==> src/rtl/stp_decoder_if.sv <==
// Step/direction receiver bus: stimulus from the driver side, position,
// read handshake and status back from the decoder.
interface stp_decoder_if;
  logic       step_i;
  logic       dir_i;
  logic       clr_i;
  logic       rd_req_i;
  logic [7:0] pos_o;
  logic [7:0] rd_pos_o;
  logic       rd_ack_o;
  logic       moving_o;
  logic       done_o;
  logic       err_o;
  logic [2:0] err_code_o;

  modport master (
    output step_i, dir_i, clr_i, rd_req_i,
    input  pos_o, rd_pos_o, rd_ack_o, moving_o, done_o, err_o, err_code_o
  );

  modport slave (
    input  step_i, dir_i, clr_i, rd_req_i,
    output pos_o, rd_pos_o, rd_ack_o, moving_o, done_o, err_o, err_code_o
  );
endinterface

==> src/rtl/stp_decoder.sv <==
// Step/direction decoder: counts rising step edges into an absolute position
// clamped to 0..MAX_POS, flags overrange / step-rate / direction-setup errors
// (sticky, clearable), tracks motion with an idle timeout and serves a
// 4-phase position snapshot handshake. All outputs come straight from flops.
module stp_decoder #(
  parameter int MAX_POS   = 240,
  parameter int MIN_PER   = 2,
  parameter int DIR_SETUP = 1,
  parameter int IDLE_CYC  = 8
) (
  input  logic         clk_i,
  input  logic         rst_i,
  stp_decoder_if.slave bus
);

  localparam logic [7:0] MAX_POS_C   = 8'(MAX_POS);
  localparam logic [7:0] MIN_PER_C   = 8'(MIN_PER);
  localparam logic [7:0] DIR_SETUP_C = 8'(DIR_SETUP);
  localparam logic [7:0] IDLE_LAST_C = 8'(IDLE_CYC - 1);

  typedef enum logic [0:0] {
    ST_IDLE   = 1'b0,
    ST_MOVING = 1'b1
  } motion_e;

  motion_e    state_r, state_nxt_s;
  logic       step_q_r, dir_q_r, first_step_r;
  logic [7:0] per_cnt_r, per_cnt_nxt_s;
  logic [7:0] dst_cnt_r, dst_cnt_nxt_s;
  logic [7:0] idle_cnt_r, idle_cnt_nxt_s;
  logic [7:0] pos_r, pos_nxt_s;
  logic [7:0] rd_pos_r, rd_pos_nxt_s;
  logic       rd_ack_r, rd_ack_nxt_s;
  logic       done_r, done_nxt_s;
  logic [2:0] err_r, err_nxt_s, err_new_s;
  logic       err_any_r;
  logic       rise_s;

  // Inputs are already clk_i-synchronous, so one flop is enough for edges.
  assign rise_s = bus.step_i & ~step_q_r;

  assign bus.pos_o      = pos_r;
  assign bus.rd_pos_o   = rd_pos_r;
  assign bus.rd_ack_o   = rd_ack_r;
  assign bus.moving_o   = (state_r == ST_MOVING);
  assign bus.done_o     = done_r;
  assign bus.err_o      = err_any_r;
  assign bus.err_code_o = err_r;

  // Position update, period / dir-stable counters and sticky error merge.
  always_comb begin
    pos_nxt_s     = pos_r;
    per_cnt_nxt_s = per_cnt_r;
    dst_cnt_nxt_s = dst_cnt_r;
    err_new_s     = 3'b000;
    err_nxt_s     = err_r;

    // Counts cycles dir_i has been stable including the current one, so a
    // change in the same cycle as an edge reads as zero setup.
    if (bus.dir_i != dir_q_r) begin
      dst_cnt_nxt_s = 8'd0;
    end else if (dst_cnt_r != 8'hFF) begin
      dst_cnt_nxt_s = dst_cnt_r + 8'd1;
    end else begin
      dst_cnt_nxt_s = dst_cnt_r;
    end

    if (rise_s) begin
      per_cnt_nxt_s = 8'd1;
      if (bus.dir_i == 1'b0) begin
        if (pos_r == MAX_POS_C) begin
          err_new_s[0] = 1'b1;
        end else begin
          pos_nxt_s = pos_r + 8'd1;
        end
      end else begin
        if (pos_r == 8'd0) begin
          err_new_s[0] = 1'b1;
        end else begin
          pos_nxt_s = pos_r - 8'd1;
        end
      end
      // The very first edge after reset has no predecessor to be timed against.
      if (!first_step_r && (per_cnt_r < MIN_PER_C)) begin
        err_new_s[1] = 1'b1;
      end else begin
        err_new_s[1] = 1'b0;
      end
      if (dst_cnt_nxt_s < DIR_SETUP_C) begin
        err_new_s[2] = 1'b1;
      end else begin
        err_new_s[2] = 1'b0;
      end
    end else if (per_cnt_r != 8'hFF) begin
      per_cnt_nxt_s = per_cnt_r + 8'd1;
    end else begin
      per_cnt_nxt_s = per_cnt_r;
    end

    // A new error in the clearing cycle survives the clear.
    if (bus.clr_i) begin
      err_nxt_s = err_new_s;
    end else begin
      err_nxt_s = err_r | err_new_s;
    end
  end

  // Motion FSM: any edge (re)starts motion, idle timeout ends it with done.
  always_comb begin
    state_nxt_s    = state_r;
    idle_cnt_nxt_s = idle_cnt_r;
    done_nxt_s     = 1'b0;
    case (state_r)
      ST_IDLE: begin
        if (rise_s) begin
          state_nxt_s    = ST_MOVING;
          idle_cnt_nxt_s = 8'd0;
        end else begin
          idle_cnt_nxt_s = 8'd0;
        end
      end
      ST_MOVING: begin
        if (rise_s) begin
          idle_cnt_nxt_s = 8'd0;
        end else if (idle_cnt_r == IDLE_LAST_C) begin
          state_nxt_s    = ST_IDLE;
          idle_cnt_nxt_s = 8'd0;
          done_nxt_s     = 1'b1;
        end else begin
          idle_cnt_nxt_s = idle_cnt_r + 8'd1;
        end
      end
      default: begin
        state_nxt_s    = ST_IDLE;
        idle_cnt_nxt_s = 8'd0;
      end
    endcase
  end

  // 4-phase read: snapshot the pre-step position once per request.
  always_comb begin
    rd_pos_nxt_s = rd_pos_r;
    rd_ack_nxt_s = rd_ack_r;
    if (bus.rd_req_i && !rd_ack_r) begin
      rd_pos_nxt_s = pos_r;
      rd_ack_nxt_s = 1'b1;
    end else if (!bus.rd_req_i) begin
      rd_ack_nxt_s = 1'b0;
    end else begin
      rd_ack_nxt_s = rd_ack_r;
    end
  end

  // State register for all decoder state; reset discards motion silently.
  always_ff @(posedge clk_i) begin
    if (rst_i) begin
      state_r      <= ST_IDLE;
      step_q_r     <= 1'b0;
      dir_q_r      <= 1'b0;
      first_step_r <= 1'b1;
      per_cnt_r    <= 8'd0;
      dst_cnt_r    <= 8'd0;
      idle_cnt_r   <= 8'd0;
      pos_r        <= 8'd0;
      rd_pos_r     <= 8'd0;
      rd_ack_r     <= 1'b0;
      done_r       <= 1'b0;
      err_r        <= 3'b000;
      err_any_r    <= 1'b0;
    end else begin
      state_r      <= state_nxt_s;
      step_q_r     <= bus.step_i;
      dir_q_r      <= bus.dir_i;
      first_step_r <= first_step_r & ~rise_s;
      per_cnt_r    <= per_cnt_nxt_s;
      dst_cnt_r    <= dst_cnt_nxt_s;
      idle_cnt_r   <= idle_cnt_nxt_s;
      pos_r        <= pos_nxt_s;
      rd_pos_r     <= rd_pos_nxt_s;
      rd_ack_r     <= rd_ack_nxt_s;
      done_r       <= done_nxt_s;
      err_r        <= err_nxt_s;
      err_any_r    <= |err_nxt_s;
    end
  end

endmodule
==> src/flat_wrapper.sv <==
// flat-port wrapper written by rule: the top's interface ports become plain ports
module stp_decoder_flat 
#(
  parameter int MAX_POS   = 240,
  parameter int MIN_PER   = 2,
  parameter int DIR_SETUP = 1,
  parameter int IDLE_CYC  = 8
)
  (clk_i, rst_i, bus_step_i, bus_dir_i, bus_clr_i, bus_rd_req_i, bus_pos_o, bus_rd_pos_o, bus_rd_ack_o, bus_moving_o, bus_done_o, bus_err_o, bus_err_code_o);
  stp_decoder_if bus_i ();
  input  logic clk_i;
  input  logic rst_i;
  input wire logic [$bits(bus_i.step_i)-1:0] bus_step_i;
  input wire logic [$bits(bus_i.dir_i)-1:0] bus_dir_i;
  input wire logic [$bits(bus_i.clr_i)-1:0] bus_clr_i;
  input wire logic [$bits(bus_i.rd_req_i)-1:0] bus_rd_req_i;
  output wire logic [$bits(bus_i.pos_o)-1:0] bus_pos_o;
  output wire logic [$bits(bus_i.rd_pos_o)-1:0] bus_rd_pos_o;
  output wire logic [$bits(bus_i.rd_ack_o)-1:0] bus_rd_ack_o;
  output wire logic [$bits(bus_i.moving_o)-1:0] bus_moving_o;
  output wire logic [$bits(bus_i.done_o)-1:0] bus_done_o;
  output wire logic [$bits(bus_i.err_o)-1:0] bus_err_o;
  output wire logic [$bits(bus_i.err_code_o)-1:0] bus_err_code_o;
  assign bus_i.step_i = bus_step_i;
  assign bus_i.dir_i = bus_dir_i;
  assign bus_i.clr_i = bus_clr_i;
  assign bus_i.rd_req_i = bus_rd_req_i;
  assign bus_pos_o = bus_i.pos_o;
  assign bus_rd_pos_o = bus_i.rd_pos_o;
  assign bus_rd_ack_o = bus_i.rd_ack_o;
  assign bus_moving_o = bus_i.moving_o;
  assign bus_done_o = bus_i.done_o;
  assign bus_err_o = bus_i.err_o;
  assign bus_err_code_o = bus_i.err_code_o;
  stp_decoder #(.MAX_POS(MAX_POS), .MIN_PER(MIN_PER), .DIR_SETUP(DIR_SETUP), .IDLE_CYC(IDLE_CYC)) u_core (.clk_i(clk_i), .rst_i(rst_i), .bus(bus_i));
endmodule
==> config.mk <==
export PLATFORM = ihp-sg13g2
export DESIGN_NAME = stp_decoder_flat
export DESIGN_NICKNAME = d
export VERILOG_FILES = /design/src/rtl/stp_decoder_if.sv /design/src/rtl/stp_decoder.sv /design/src/flat_wrapper.sv
export SDC_FILE = /design/constraint.sdc
export NUM_CORES = 1
export LEC_CHECK = 0
export ABC_CLOCK_PERIOD_IN_PS = 2400
export BUFFER_PORTS_ARGS = -buffer_cell sg13g2_buf_1
export CAP_MARGIN = 5
export CORE_AREA = 25 25 118 121
export DETAILED_ROUTE_END_ITERATION = 16
export DIE_AREA = 0 0 143 146
export PLACE_DENSITY = 0.77
export SLEW_MARGIN = 5
export SYNTH_ARGS = -nofsm -noshare
export SYNTH_HDL_FRONTEND = slang
export SYNTH_SLANG_ARGS = --single-unit
==> constraint.sdc <==
create_clock -name clk_i -period 2.4 [get_ports clk_i]
set_clock_uncertainty 0.15 [all_clocks]
set_input_delay 0.36 -clock clk_i [delete_from_list [all_inputs] [get_ports clk_i]]
set_output_delay 0.36 -clock clk_i [all_outputs]
set_load 0.02 [all_outputs]
==> impl_metrics.json, run 1 <==
{
  "reg2regPathDepth": 7,
  "synth-simple-area-share": 0.267,
  "fin_util": 0.509,
  "synth_comb_area_leader": "simple AND/OR/NAND/NOR gates",
  "timing.final.crit_period_ns": 1.43,
  "worstPathMaxFanout": 8,
  "criticalPathCategory": "primary input to register",
  "synth.avg_cell_area_um2": 17.0,
  "ir_drop_v": 0.00132,
  "slowest_stage": "or4_1",
  "die_h_um": 146,
  "ys_types": 31,
  "core-area_um2": 8710,
  "clk_pin_slew_worst_paths_ns": 0.04,
  "crit_path_max_incr_delay_ns": 0.20,
  "drt-total-wl_mm": 5.99,
  "hold_end": "u_core.bus.rd_pos_o[4]",
  "post_cts_resized": 0,
  "synthFlopType": "dfrbpq_1",
  "syn_inst": 222,
  "crit_start": "bus_dir_i",
  "ys_ff_latch": 42,
  "r2r_start": "u_core.bus.pos_o[5]",
  "crit_chain": "buf_1, buf_1, nand2b_2, or4_1, a21oi_2, buf_1, nor3_1, mux2_1",
  "netlist_area_um2": 3780,
  "power_density_nw_per_um2": 337,
  "drc": 0,
  "rr_endpoint": "u_core.bus.pos_o[4]",
  "cts_tree": "done",
  "h-tree-depth": 3,
  "dr.pass1.iters": 4,
  "min_period_over_period": 0.597,
  "hold_viol_final": 0,
  "cp-start-kind": "primary input",
  "grt_pass1_vias": 1634,
  "cts.sinks": 42,
  "dp_hpwl_mm": 4.68,
  "crit_path_frequent_cell": "buf_1",
  "min_path_type": "register to register",
  "synth_top_area_cell": "dfrbpq_1",
  "worstHoldPathCells": 2,
  "first_iter_violations": 121,
  "synth_mux_area_frac": 0.0240,
  "antenna_found_initial": 0,
  "relSlewSlack": 0.884,
  "cts_root_buf": "buf_4",
  "gr-total-overflow": 0,
  "finalNonFillerCells": 309,
  "maxCapViolations": 0,
  "fill_cells": 520,
  "postCtsSetupRepairBufs": 0,
  "synth_top_area_frac": 0.544,
  "fin_tns_setup_ns": 0,
  "clock.fmax_ghz": 0.698,
  "clockBufferDepth": 2,
  "ys_seq_area_frac": 0.544,
  "fp-row-count": 25,
  "synth_xor_area_frac": 0.0422,
  "antenna_cells": 0,
  "fin_nets": 311,
  "rrSetupSlack_ns": 0.98,
  "slew_violations": 0,
  "setup_viol": 0,
  "portBuffers": 28,
  "grt_use_total": 0.0423,
  "outcome": "finished clean",
  "area_growth_pct": 17.1,
  "vias": 1593,
  "routed_via_density": 5.16,
  "leakage_nw": 279,
  "die_w_um": 143,
  "end_kind": "register",
  "start_util": 0.434,
  "dieArea_um2": 20900,
  "hold_start": "u_core.bus.rd_pos_o[4]",
  "ys_warn_count": 1,
  "taps": 0,
  "dp.cells": 294,
  "grt_max_degree": 9,
  "drtAntennaViolNets": 0,
  "rsz0062_at_grt": "false",
  "numCtsBuffers": 9,
  "synth.area.top_cells": "dfrbpq_1, nor2_1, a21oi_1",
  "drive_above_1_share": 0.0356,
  "gp_congestion": 0.491,
  "ios": 29,
  "cts_hold_buf": 0,
  "drv_fanout": 0,
  "worst_pin_slew_ns": 0.292,
  "synth-compound-area-share": 0.0830,
  "grt_pass1_wl_mm": 9.79,
  "clk_latency_ns": 0.23,
  "critPathArrivalTime_ns": 1.39,
  "routedWlPerCell_um": 19.4,
  "required_ns": 2.36
}
-- critical path: cells and delay by family --
kind	cells	cell delay, ns
AOI/OAI and AO/OA	1	0.12
buffers and inverters	3	0.37
and+or+nand+nor	3	0.38
muxes	1	0.14
-- cell families after synthesis --
kind of cell / Yosys count
AND/OR/NAND/NOR: 114
flip-flops: 42
AO/OA/AOI/OAI: 32
buffers and inverters: 17
XOR/XNOR: 11
multiplexers: 5
other: 1
-- routing by layer --
metal / track usage / wire (um) / up-vias
Metal1: - / - / 917
Metal2: 0.114 / 3480 / 655
Metal3: 0.0601 / 2420 / 21
Metal4: 0 / 83 / 0
Metal5: 0 / 0 / -
-- layout by cell type, fill, tap and decap left out --
| master | synthesis | routed |
|---|---|---|
| dfrbpq_1 | 42 | 42 |
| tiehi | 1 | 42 |
| buf_1 | 5 | 38 |
| nor2_1 | 30 | 30 |
| nand2_1 | 24 | 24 |
| a21oi_1 | 20 | 20 |
| inv_1 | 10 | 16 |
| nor3_1 | 11 | 11 |
| nor2b_1 | 9 | 9 |
| nand3_1 | 9 | 9 |
| buf_4 | 0 | 9 |
| xor2_1 | 7 | 7 |
| o21ai_1 | 6 | 6 |
| nor4_1 | 5 | 5 |
| mux2_1 | 5 | 5 |
| and2_1 | 5 | 5 |
| xnor2_1 | 4 | 4 |
| or4_1 | 4 | 4 |
| nand3b_1 | 3 | 3 |
| nand2b_1 | 3 | 3 |
| nand4_1 | 3 | 3 |
| and3_1 | 2 | 2 |
| or2_1 | 2 | 2 |
| or3_1 | 2 | 2 |
| a22oi_1 | 2 | 2 |
| a221oi_1 | 2 | 2 |
| nand2b_2 | 1 | 1 |
| a21oi_2 | 1 | 1 |
| and4_1 | 1 | 1 |
| a21o_1 | 1 | 1 |
-- worst max-delay path by stage --
stage                                to  slack (ns)  depth (start not counted)
floorplan           u_core.bus.pos_o[7]        1.04                          6
global placement    u_core.bus.pos_o[4]        0.77                          8
detailed placement  u_core.bus.pos_o[4]        0.74                          8
CTS                 u_core.bus.pos_o[4]        0.98                          8
global route        u_core.bus.pos_o[4]        0.87                          7
finish              u_core.bus.pos_o[4]        0.97                          8
-- stage by stage --
step                      cell area, um2  power, mW  hold WS, ns  worst slack (ns)
after global routing                4430       1.56        0.132             0.872
after global placement              4270       1.20        0.134             0.766
after detailed placement            4270       1.20        0.141             0.744
after CTS                           4430       1.51        0.142             0.979
after floorplan                     4080       1.15        0.117              1.04
final                               4430       1.49        0.147             0.968
-- cells in the mapped netlist (2+ instances only) --
library cell and n:
nor2_1 30, nand3b_1 3, xnor2_1 4, xor2_1 7
a21oi_1 20, nor4_1 5, nand2b_1 3, or4_1 4
inv_1 10, nand4_1 3, o21ai_1 6, nor3_1 11
or2_1 2, buf_1 5, or3_1 2, nor2b_1 9
and2_1 5, and3_1 2, nand3_1 9, mux2_1 5
a221oi_1 2, dfrbpq_1 42, nand2_1 24, a22oi_1 2
-- state kept, by name, summed over array words and instances (netlist names) --
name and count:
u_core.bus.done_o 1, u_core.bus.moving_o 1, u_core.bus.err_o 1, u_core.bus.err_code_o 3, u_core.bus.rd_pos_o 8, u_core.bus.pos_o 8
u_core.step_q_r 1, u_core.bus.rd_ack_o 1, u_core.idle_cnt_r 8, u_core.first_step_r 1, u_core.dir_q_r 1, u_core.per_cnt_r 8
-- layout make-up --
type / instances / area [um2] / area share
multi-input cells: 162 / 1570 / 0.355
repair buffers: 38 / 276 / 0.0623
inverters: 10 / 54.4 / 0.0123
tie cells: 42 / 305 / 0.0688
flip-flops and latches: 42 / 2060 / 0.465
clock inverters: 6 / 32.7 / 0.00737
clock buffers: 9 / 131 / 0.0295
-- power breakdown --
part / switching, mW / internal (mW) / total [mW]
combinational: 0.104 / 0.0659 / 0.170
sequential: 0.0264 / 0.994 / 1.02
clock: 0.157 / 0.145 / 0.303
Note: power is estimated with default switching activity, not from simulation.
==> run 2: changes to the inputs <==
Settings changed: ABC_CLOCK_PERIOD_IN_PS 2400 to 1450.
Clock period 2.4 ns to 1.45 ns, I/O delays scaled along.
==> run 2 against run 1 <==
  * Worst hold slack lost 0.079 ns
  * Combinational power grew 69%
  * Clock power grew 67%
==> impl_metrics.json, run 2 (synthesis results as in run 1) <==
{
  "outcome": "finished clean",
  "first_iter_violations": 126,
  "fin_nets": 316,
  "slew_violations": 0,
  "cts_tree": "done",
  "setup_viol": 0,
  "final_cell_mix": "dfrbpq_1, tiehi, buf_1, nor2_1, nand2_1",
  "dr.pass1.iters": 4,
  "postCtsSetupRepairBufs": 0,
  "clk_latency_ns": 0.23,
  "worstPathMaxFanout": 8,
  "area_growth_pct": 18.7,
  "drv_fanout": 0,
  "timing.final.crit_period_ns": 1.30,
  "dieArea_um2": 20900,
  "cts.sinks": 42,
  "dp_hpwl_mm": 4.75,
  "cp-start-kind": "register",
  "power_density_nw_per_um2": 553,
  "min_path_type": "primary input to register",
  "grt_pass1_vias": 1631,
  "crit_path_max_incr_delay_ns": 0.26,
  "crit_chain": "nand3b_1, or3_1, a221oi_1, a221oi_1, nand3_1",
  "slowest_stage": "dfrbpq_1",
  "gp_congestion": 0.491,
  "fin_tns_setup_ns": 0,
  "gr-total-overflow": 0,
  "critPathArrivalTime_ns": 1.26,
  "fp-row-count": 25,
  "die_w_um": 143,
  "rsz0062_at_grt": "false",
  "clk_pin_slew_worst_paths_ns": 0.05,
  "clockBufferDepth": 2,
  "drtAntennaViolNets": 0,
  "routed_via_density": 5.18,
  "start_util": 0.434,
  "grt_pass1_wl_mm": 10.0,
  "core-area_um2": 8710,
  "multiInputGateArea_um2": 1570,
  "taps": 0,
  "antenna_found_initial": 0,
  "h-tree-depth": 3,
  "hold_viol_final": 0,
  "fill_cells": 511,
  "routedWlPerCell_um": 19.6,
  "die_h_um": 146,
  "leakage_nw": 277,
  "crit_path_frequent_cell": "a221oi_1",
  "grt_use_total": 0.0437,
  "vias": 1628,
  "clock.fmax_ghz": 0.768,
  "required_ns": 1.41,
  "cts_root_buf": "buf_4",
  "end_kind": "register",
  "numCtsBuffers": 9,
  "drc": 0,
  "p_total_mw": 2.48,
  "criticalPathCategory": "register to register",
  "drive_above_1_share": 0.0382,
  "antenna_cells": 0,
  "relSlewSlack": 0.884,
  "min_period_over_period": 0.898,
  "grt_max_degree": 9,
  "worst_pin_slew_ns": 0.291,
  "portBuffers": 28,
  "ir_drop_v": 0.00286,
  "drt-total-wl_mm": 6.17,
  "ios": 29,
  "maxCapViolations": 0,
  "layout.area.seq_um2": 2060
}
==> run 2: changes by cell type in the layout (fill, tap and decap cells not counted) <==
cell	change
buf_1	+2
dlygate4sd3_1	+2
buf_4	+1
==> run 2: per-layer routing <==
metal | up-vias | wire length [um] | track usage
Metal1 | 931 | - | -
Metal2 | 675 | 3660 | 0.122
Metal3 | 22 | 2410 | 0.0594
Metal4 | 0 | 93 | 0
Metal5 | - | 0 | 0
==> run 2: metrics by stage <==
step	hold WS, ns	cell area [um2]	utilization	instances	worst slack, ns
6_report	0.0678	4490	0.516	314	0.148
5_1_grt	0.0616	4490	0.516	314	0.00102
4_1_cts	0.00146	4460	0.512	312	0.144
3_5_place_dp	0.138	4290	0.493	297	0.123
3_3_place_gp	0.134	4290	0.493	297	0.142
2_1_floorplan	0.117	4080	-	263	0.196
==> run 2: worst paths after layout <==
check	start	end	slack [ns]	cells past startpoint
worst max-delay path	u_core.bus.pos_o[1]	u_core.bus.pos_o[7]	0.15	5
worst min-delay path	rst_i	u_core.bus.moving_o	0.07	2
worst min register to register	u_core.bus.rd_pos_o[2]	u_core.bus.rd_pos_o[2]	0.14	2
worst max register to register	u_core.bus.pos_o[1]	u_core.bus.pos_o[7]	0.15	5
==> run 2: timing repair <==
item,CTS,global route
gates resized for setup,0,0
endpoints found under the setup margin,0,1
hold buffers,0,2
hold endpoints to repair,0,2
==> run 2: critical path, delay by kind of cell, from the launching register on <==
family	cells	cell delay [ns]
compound gates	2	0.32
simple gates	3	0.45
flops	1	0.26
==> run 2: power by group <==
part	switching [mW]	internal [mW]	total (mW)
clock	0.265	0.240	0.506
combinational	0.173	0.115	0.288
sequential	0.0427	1.64	1.69
==> run 2: cell type report <==
cell class | count | area share
clock inverters | 6 | 0.00727
tie cells | 42 | 0.0679
flip-flops and latches | 42 | 0.458
clock buffers | 9 | 0.0291
repair buffers | 43 | 0.0752
multi-input cells | 162 | 0.350
inverters | 10 | 0.0121
